$ cat src/rtl/loader_pkg.sv
// Shared types and constants for the instruction-memory loader.
// The optional checksum stage is enabled by defining LOADER_CSUM_EN.
package loader_pkg;

   typedef enum logic [2:0] {
      StIdle,
      StLoad,
      StCheck,
      StRelease,
      StRun,
      StError
   } state_e;

   localparam int unsigned DATA_W       = 32;
   localparam int unsigned RST_HOLD_DEF = 4;

endpackage

$ cat src/rtl/imem_loader.sv
// Streams a program into instruction memory, then releases the core from reset.
// Define LOADER_CSUM_EN to require a trailing modulo-2**32 checksum word before release.
module imem_loader
   import loader_pkg::*;
#(
   parameter int unsigned RST_HOLD = RST_HOLD_DEF,
   parameter int unsigned ADDR_W   = 12
) (
   input  logic              clk,
   input  logic              rst_n,
   input  logic              ld_start,
   input  logic [ADDR_W:0]   ld_len,
   input  logic              s_valid,
   input  logic [DATA_W-1:0] s_data,
   output logic              s_ready,
   output logic              mem_we,
   output logic [ADDR_W-1:0] mem_addr,
   output logic [DATA_W-1:0] mem_wdata,
   output logic              core_rst_n,
   output logic              busy,
   output logic              done,
   output logic              err
);

   localparam logic [ADDR_W:0] MaxLen   = {1'b1, {ADDR_W{1'b0}}};
   localparam logic [ADDR_W:0] CntOne   = {{ADDR_W{1'b0}}, 1'b1};
   localparam logic [3:0]      HoldLast = 4'(RST_HOLD - 1);

   state_e            state_q, state_d;
   logic [ADDR_W:0]   cnt_q, cnt_d;
   logic [ADDR_W:0]   len_q, len_d;
   logic [3:0]        hold_q, hold_d;
   logic              core_rst_q;
   logic [ADDR_W:0]   cnt_inc;
   logic              len_legal;
`ifdef LOADER_CSUM_EN
   logic [DATA_W-1:0] csum_q, csum_d;
`endif

   assign cnt_inc   = cnt_q + CntOne;
   assign len_legal = (ld_len != '0) && (ld_len <= MaxLen);

   always_comb begin
      state_d = state_q;
      cnt_d   = cnt_q;
      len_d   = len_q;
      hold_d  = hold_q;
      s_ready = 1'b0;
      mem_we  = 1'b0;
`ifdef LOADER_CSUM_EN
      csum_d  = csum_q;
`endif
      case (state_q)
         StIdle, StRun, StError: begin
            if (ld_start) begin
               if (len_legal) begin
                  state_d = StLoad;
                  len_d   = ld_len;
                  cnt_d   = '0;
`ifdef LOADER_CSUM_EN
                  csum_d  = '0;
`endif
               end else begin
                  state_d = StError;
               end
            end
         end
         StLoad: begin
            s_ready = 1'b1;
            if (s_valid) begin
               mem_we = 1'b1;
               cnt_d  = cnt_inc;
`ifdef LOADER_CSUM_EN
               csum_d = csum_q + s_data;
`endif
               if (cnt_inc == len_q) begin
                  hold_d = '0;
`ifdef LOADER_CSUM_EN
                  state_d = StCheck;
`else
                  state_d = StRelease;
`endif
               end
            end
         end
`ifdef LOADER_CSUM_EN
         StCheck: begin
            // Checksum beat is consumed but never written to memory.
            s_ready = 1'b1;
            if (s_valid) begin
               hold_d  = '0;
               state_d = (s_data == csum_q) ? StRelease : StError;
            end
         end
`endif
         StRelease: begin
            if (hold_q == HoldLast) begin
               state_d = StRun;
            end else begin
               hold_d = hold_q + 4'd1;
            end
         end
         default: state_d = StIdle;
      endcase
   end

   always_ff @(posedge clk or negedge rst_n) begin
      if (!rst_n) begin
         state_q    <= StIdle;
         cnt_q      <= '0;
         len_q      <= '0;
         hold_q     <= '0;
         core_rst_q <= 1'b0;
`ifdef LOADER_CSUM_EN
         csum_q     <= '0;
`endif
      end else begin
         state_q    <= state_d;
         cnt_q      <= cnt_d;
         len_q      <= len_d;
         hold_q     <= hold_d;
         // Registered from next state so the core reset rises on the edge entering RUN.
         core_rst_q <= (state_d == StRun);
`ifdef LOADER_CSUM_EN
         csum_q     <= csum_d;
`endif
      end
   end

   assign mem_addr   = cnt_q[ADDR_W-1:0];
   assign mem_wdata  = s_data;
   assign core_rst_n = core_rst_q;
   assign busy       = (state_q == StLoad) || (state_q == StCheck) || (state_q == StRelease);
   assign done       = (state_q == StRun);
   assign err        = (state_q == StError);

endmodule

$ cat config.mk
export PLATFORM = ihp-sg13g2
export DESIGN_NAME = imem_loader
export DESIGN_NICKNAME = d
export VERILOG_FILES = /design/src/rtl/loader_pkg.sv /design/src/rtl/imem_loader.sv
export SDC_FILE = /design/constraint.sdc
export NUM_CORES = 1
export LEC_CHECK = 0
export BUFFER_PORTS_ARGS = -buffer_cell sg13g2_buf_2
export CAP_MARGIN = 20
export CORE_MARGIN = 24
export CORE_UTILIZATION = 54
export CTS_CLUSTER_SIZE = 6
export DETAILED_ROUTE_END_ITERATION = 10
export PLACE_DENSITY = 0.95
export SYNTH_ARGS = -nofsm -noshare
export SYNTH_HDL_FRONTEND = slang
export SYNTH_SLANG_ARGS = --single-unit
$ cat constraint.sdc
create_clock -name clk -period 3.9 [get_ports clk]
set_input_delay 1.17 -clock clk [delete_from_list [all_inputs] [get_ports clk]]
set_output_delay 1.17 -clock clk [all_outputs]
set_load 0.05 [all_outputs]
Yosys cells after proc, flatten, opt, wreduce, memory -nomap -nowiden
Index checks and enable logic that the tools add are counted.
{"block": "totals", "latchBits": 0, "mem_count": 0, "wordCells": 49, "regBits": 34, "in_bits": 49, "mem_bits_rw": 0, "output_inout_bits": 50, "rom_bits": 0}
{"block": "op_classes", "mux": 17, "add_sub_neg": 2, "bitwise": 0, "order_cmp": 1, "n_mul": 0, "reduce_logical": 11, "div_mod_pow": 0, "shifts": 0, "eq_ne": 13}
{"cell": "$mux W13", "n": 3}
{"cell": "$pmux W13 S2", "n": 1}
{"cell": "$mux W3", "n": 5}
{"cell": "$add A13 B1 Y13 const B", "n": 1}
{"cell": "$eq A13 B13 Y1", "n": 1}
{"cell": "$le A13 B13 Y1 const B", "n": 1}
{"cell": "$reduce_bool A13 Y1", "n": 1}
{"cell": "$mux W4", "n": 3}
{"cell": "$ne A2 B2 Y1 const B", "n": 5}
{"cell": "$eq A3 B3 Y1 const B", "n": 3}
{"cell": "$pmux W3 S3", "n": 1}
{"cell": "$pmux W4 S2", "n": 1}
{"cell": "$reduce_and A4 Y1", "n": 2}
{"cell": "$eq A3 B2 Y1 const B", "n": 2}
{"cell": "$add A4 B1 Y4 const B", "n": 1}
{"cell": "$eq A4 B2 Y1 const B", "n": 1}
{"cell": "$reduce_bool A2 Y1", "n": 2}
{"cell": "$eq A3 B1 Y1 const B", "n": 1}
{"cell": "$logic_not A3 Y1", "n": 1}
{"cell": "$mux W1", "n": 3}
{"cell": "$reduce_and A3 Y1", "n": 1}
{"cell": "$reduce_or A3 Y1", "n": 1}
{"cell": "$logic_or A1 B1 Y1", "n": 2}
{"cell": "$logic_and A1 B1 Y1", "n": 1}

Depth between registers and ports, before layout
Gate-level depths: netlist of the first run.
{"block": "logic_depth", "depth_word": 6, "depth_mapped": 8}

Worst setup path after synthesis of the first run
OpenSTA, ideal clock, no wires.
{"block": "synth_path", "path_kind": "input-to-output", "start": "input s_valid", "end": "output mem_we", "arrival_time_ns": 1.550, "slack_ns": 1.180, "stages": 2, "path_buffers": 0, "cell_sequence": "nand2_1 -> inv_1"}
{"block": "synth_via", "elab_chain_len": 2}
{"item": "from (decl)", "line_no": "imem_loader.sv:13", "rtl": "input logic s_valid,"}
{"item": "$mux W1", "line_no": "imem_loader.sv:70", "rtl": "if (s_valid) begin"}
{"item": "$mux W1", "line_no": "imem_loader.sv:53", "rtl": "case (state_q)"}
{"item": "to (decl)", "line_no": "imem_loader.sv:16", "rtl": "output logic mem_we,"}
No other way between the ends.

Worst setup path after layout of the first run
Same ends and word-level chain as after synthesis.

==> metrics, run 1 <==
status finished clean; die width 134 um; DRT Pass-1 Iters 4; Max Cap Viol 0; Worst-Skew Late Latency 220 ps; DRT antenna net count 0; first-pass GRT wire length 11000 um; CTS tree done; Data arrival, critical path 1650 ps; Ports 99; DRT iter0 DRCs 117; largest net degree at the start of global routing 9; RSZ-0062 raised after global routing no; clock sinks 34; Worst Max-Slew Pin Slew between 300 and 400 ps; nets@finish approximately 330; Hold Crit Class reg -> reg; reg2reg path depth 6; Slew Limit Fails 0; Initial Util 56.1%; fin cells 280; crit path max fanout 4; DR vias/cell 6.52; Min-Delay Endpoint cnt_q[9]$_DFFE_PN0P_; clock buffer depth 2; Min Clock Period, post-route 2820 ps; Avg Inst Size Synth 14.9 um2; antenna violations before repair 0; VDD IR max roughly 2.3 mV; global-route usage over all layers 5.54%; CTS root buf buf_4; Max-slew headroom 86.3%; wl on Metal2 around 3500 um; total CTS buffers 9; DRC viols 0; number of well taps 0; CTS Hold Bufs 0; CP Class in -> out; Total Negative Setup Slacks 0 ps; r2r setup slk 2080 ps; post-CTS setup buffer count 0; r2r endpoint hold_q[0]$_DFFE_PN0P_; P_leak 0.210 uW; Slowest cell on crit path buf_2; Hold Path Stages 2; power per standard cell area 261 nW/um2; drt wl/cell around 25 um; period utilization around 72%; Yosys cell types 30; max-fanout violation count 0; Peak Freq 354 MHz; CP max stage delay 180 ps; final setup vio count 0; GRT overflow 0; die height approximately 130 um; Core Rows 22; placed insts 265; gpl congestion 0.529; post-cts resize count 0; Setup crit end kind primary output; worst endpoint required time 2730 ps; register bit total from synthesis 34; vias in the first global route 1813; Metal4 wire length 244 um; sequential fraction of the synthesis area 41.3%; Hold Path Origin cnt_q[8]$_DFFE_PN0P_; Final Total Pwr 1090 uW; Ant. Diodes 0; Top Metal Used Metal5; share of post-route cells with drive strength above 1 16.1%; H-tree levels 3; vias after detailed routing roughly 1.8k; cells along the critical path buf_2 > nand2_1 > inv_1 > buf_2; hpwl dp 5570 um; core footprint between 7000 and 8000 um2; Synth Cell Area 4030 um2; Routed WL 6960 um; Final Hold Fails 0; Startpoint Class input pin; worst reg2reg startpoint cnt_q[2]$_DFFE_PN0P_; area delta synth->final 2.97%; most used cell, CP buf_2; syn nets approximately 320; Worst Skew 3.21 ps; DR WL Metal3 around 3200 um; YS warnings 1; die area around 18000 um2; Worst-path clk slew around 40 ps; Post-Syn Instances 270; PortBufs 34
[per-stage QoR]
stage	util, %	worst slack [ps]	hold slack [ps]	area (um2)
6_report	57.8	1080	324	4150
5_1_grt	57.8	1050	346	4150
4_1_cts	57.8	1080	330	4150
3_5_place_dp	55.5	1100	318	3990
3_3_place_gp	55.5	1120	307	3990
2_1_floorplan	-	1180	288	4030
[state kept, by name, summed over array words and instances (netlist names)]
register    count
cnt_q          13
len_q          13
hold_q          4
state_q         3
core_rst_n      1
[layout make-up]
| type | count | area, um2 |
|---|---|---|
| Inverter | 9 | 49.0 |
| Multi-Input combinational cell | 173 | 1860 |
| Fill cell | 387 | 3030 |
| Clock buffer | 9 | 131 |
| Timing Repair Buffer | 49 | 417 |
| Clock inverter | 6 | 32.7 |
| Sequential cell | 34 | 1670 |
[worst max-delay path, delay by kind of cell]
family | cells | cell delay (ps)
and+or+nand+nor | 1 | 110
buffers and inverters | 3 | 370
[report_power, final]
part / internal (uW) / total, uW / switching, uW
clock network: 88.9 / 170 / 80.7
logic: 127 / 273 / 145
registers: 590 / 643 / 53.4
[placed cells by master (no fill, tap or decap), drive strengths merged, types with 6 or more instances in the layout]
cell type and count:
nand3b 7, a21o 6, dfrbpq 34, nand2b 7, inv 15, nor2 19, nand2 17, nor4 6
and2 9, nand3 7, o21ai 24, buf 58, a21oi 13, xnor2 9, mux2 18, nand4 7
[logic make-up (layout without fill, tap and decap cells)]
logic type	count (synthesis)	in the layout	synth area share [%]
buffers and inverters	63	73	12.6
and+or+nand+nor	98	98	22.9
xor gates and xnor gates	10	10	3.60
muxes	18	18	8.10
AOI/OAI and AO/OA	47	47	11.5
DFF	34	34	41.3
[cells in the mapped netlist]
cell type	count	area share, %
buf_8	4	2.3
nand2_1	17	3.1
nor2b_1	3	0.68
a21o_1	6	1.9
a221oi_1	2	0.72
xnor2_1	9	3.2
nand3b_1	7	2.2
buf_1	48	8.6
nand3_1	7	1.6
and4_2	1	0.41
or2_1	4	0.90
or4_1	1	0.36
nor3_1	4	0.90
dfrbpq_1	34	41
nor4_2	1	0.54
and3_1	3	0.95
and4_1	2	0.72
or3_1	1	0.32
inv_1	9	1.2
a22oi_1	2	0.54
xor2_1	1	0.36
mux2_1	18	8.1
and2_1	9	2.0
nor4_1	5	1.4
o21ai_1	24	5.4
a21oi_1	13	2.9
buf_2	2	0.45
nor2_1	19	3.4
nand2b_1	7	1.6
nand4_1	7	1.9
[how the worst max path moves through the flow]
| stage | start | slack [ps] | end | cells after the start |
|---|---|---|---|---|
| 5_1_grt | s_valid | 1050 | mem_we | 4 |
| 4_1_cts | s_valid | 1080 | mem_we | 4 |
| 3_3_place_gp | s_valid | 1120 | mem_we | 4 |
| 2_1_floorplan | s_valid | 1180 | mem_we | 2 |
| 6_report | s_valid | 1080 | mem_we | 4 |
| 3_5_place_dp | s_valid | 1100 | mem_we | 4 |
[layer usage]
layer,vias to the layer above,track usage [%]
Metal2,823,13.1
Metal4,4,0.130
Metal3,71,9.32
Metal5,-,0
Metal1,928,-
Power figures use the tool's default switching activity.
==> inputs of run 2 (changes only) <==
Settings changed: ABC_AREA set to 1, CORE_UTILIZATION 54 to 49, PLACE_DENSITY 0.95 to 0.9.
Clock period 3.9 ns to 2.6 ns, I/O delays scaled along.
==> metrics, run 2 <==
placed insts 265; power per standard cell area approximately 350 nW/um2; vias in the first global route around 1.6k; VDD IR max roughly 4.7 mV; clock sinks 34; hpwl dp 5230 um; Routed WL 6390 um; Slew Limit Fails 0; Worst-Skew Late Latency 220 ps; Startpoint Class input pin; Peak Freq about 470 MHz; die height 135 um; GRT overflow 0; RSZ-0062 raised after global routing no; cells along the critical path buf_2 > nand3_1 > inv_1 > buf_2; status finished clean; crit path max fanout 6; area share of the largest cell type after synthesis 44.9%; top cells by count, synth nand2_1, buf_1, dfrbpq_1; most used cell, CP buf_2; r2r setup slk ~700 ps; DRC viols 0; largest net degree at the start of global routing 9; Max Cap Viol 0; Ports 99; Initial Util 51.4%; Slowest cell on crit path nand3_1; PortBufs 34; die width 135 um; Core Rows 22; Worst Max-Slew Pin Slew 326 ps; total CTS buffers 9; Ant. Diodes 0; share of post-route cells with drive strength above 1 18.9%; Hold Crit Class reg -> reg; Max-slew headroom 87.0%; DRT Pass-1 Iters 4; die area 18200 um2; DRT iter0 DRCs 98; CTS Hold Bufs 0; DR vias/cell ~6; cell area after layout between 3000 and 4000 um2; Post-Syn Instances 270; number of well taps 0; Synth Cell Area 3710 um2; nets@finish 325; most common flop cell mapped by yosys dfrbpq_1; biggest regs cnt_q: 13 flops, len_q: 13 flops, hold_q: 4 flops; final setup vio count 0; CTS tree done; global-route usage over all layers ~5%; core footprint 7220 um2; Hold Path Stages 2; final hold slack about 310 ps; Min Clock Period, post-route 2130 ps; max-fanout violation count 0; gpl congestion between 0.5 and 0.6; syn nets 319; reg2reg path depth 13; drt wl/cell approximately 23 um; CP max stage delay 220 ps; Total Negative Setup Slacks 0 ps; top post-synthesis cells by area dfrbpq_1, nand2_1, buf_1, mux2_1, nand3_1; footprint of the multi-input gates ~1600 um2; worst endpoint required time 1820 ps; P_leak around 0.23 uW; antenna violations before repair 0; period utilization 81.9%; commonest non-fill, non-tap cell in the layout nand2_1; DP Area roughly 3700 um2; Data arrival, critical path ~1400 ps; vias after detailed routing between 1.5k and 2k; Worst Skew 3.47 ps; sequential fraction of the synthesis area 44.9%; Register Area 1670 um2; post-cts resize count 0; register bit total from synthesis 34; YS warnings 1; fin cells 280; Yosys cell types 23; Setup crit end kind primary output; post-CTS setup buffer count 0; Worst-path clk slew 40 ps; Avg Inst Size Synth 13.7 um2; DRT antenna net count 0; area delta synth->final 4.65%; CP Class in -> out; commonest non-fill, non-tap cells in the layout nand2_1, dfrbpq_1, buf_2; Yosys top cell by area dfrbpq_1; H-tree levels 3; CTS root buf buf_4; first-pass GRT wire length 9990 um; fillcell total 423; most frequent cell after synthesis nand2_1; clock buffer depth 2; Final Hold Fails 0
==> run 2: per-layer routing <==
layer	global-route usage [%]	wire, um
Metal4	0.0767	180
Metal2	12.6	3270
Metal3	7.82	2930
Metal5	0	0
==> run 2: per-stage QoR <==
step	total power (uW)	setup slack [ps]	util (%)
2_1_floorplan	1100	696	-
3_3_place_gp	1110	388	51.5
3_5_place_dp	1120	358	51.5
4_1_cts	1380	452	53.7
5_1_grt	1440	363	53.7
6_report	1370	470	53.7
==> run 2: path summary, 6_finish.rpt <==
path                                      start                    end
max                                     s_valid                 mem_we
min                        len_q[8]$_DFFE_PN0P_   len_q[8]$_DFFE_PN0P_
max reg2reg                cnt_q[0]$_DFFE_PN0P_  hold_q[2]$_DFFE_PN0P_
min reg2reg                len_q[8]$_DFFE_PN0P_   len_q[8]$_DFFE_PN0P_
max in group asynchronous                 rst_n   cnt_q[2]$_DFFE_PN0P_
min in group asynchronous                 rst_n   core_rst_n$_DFF_PN0_
==> run 2: final cells by class <==
cell class	count	share of cell area, %
Clock buffer	9	3.36
Timing Repair Buffer	43	9.63
Inverter	23	3.22
Sequential cell	34	42.9
Multi-Input combinational cell	165	40.0
Clock inverter	6	0.841
==> run 2: critical path, delay by kind of cell <==
family / cells / cell delay, ps
buf+inv: 3 / 350
simple gates: 1 / 220
==> run 2: power by group <==
group          total (uW)  internal [uW]  switching, uW
Combinational         274           98.8            175
Clock                 257            133            123
Sequential            838            792           45.6
Total                1370           1020            344
==> run 2: logic make-up (layout without fill, tap and decap cells) <==
logic type	count (synthesis)	in the layout	synth area share, %
buffers and inverters	71	81	13.2
AOI/OAI and AO/OA	26	26	6.36
xor gates and xnor gates	8	8	3.13
DFF	34	34	44.9
and+or+nand+nor	121	121	27.5
muxes	10	10	4.89
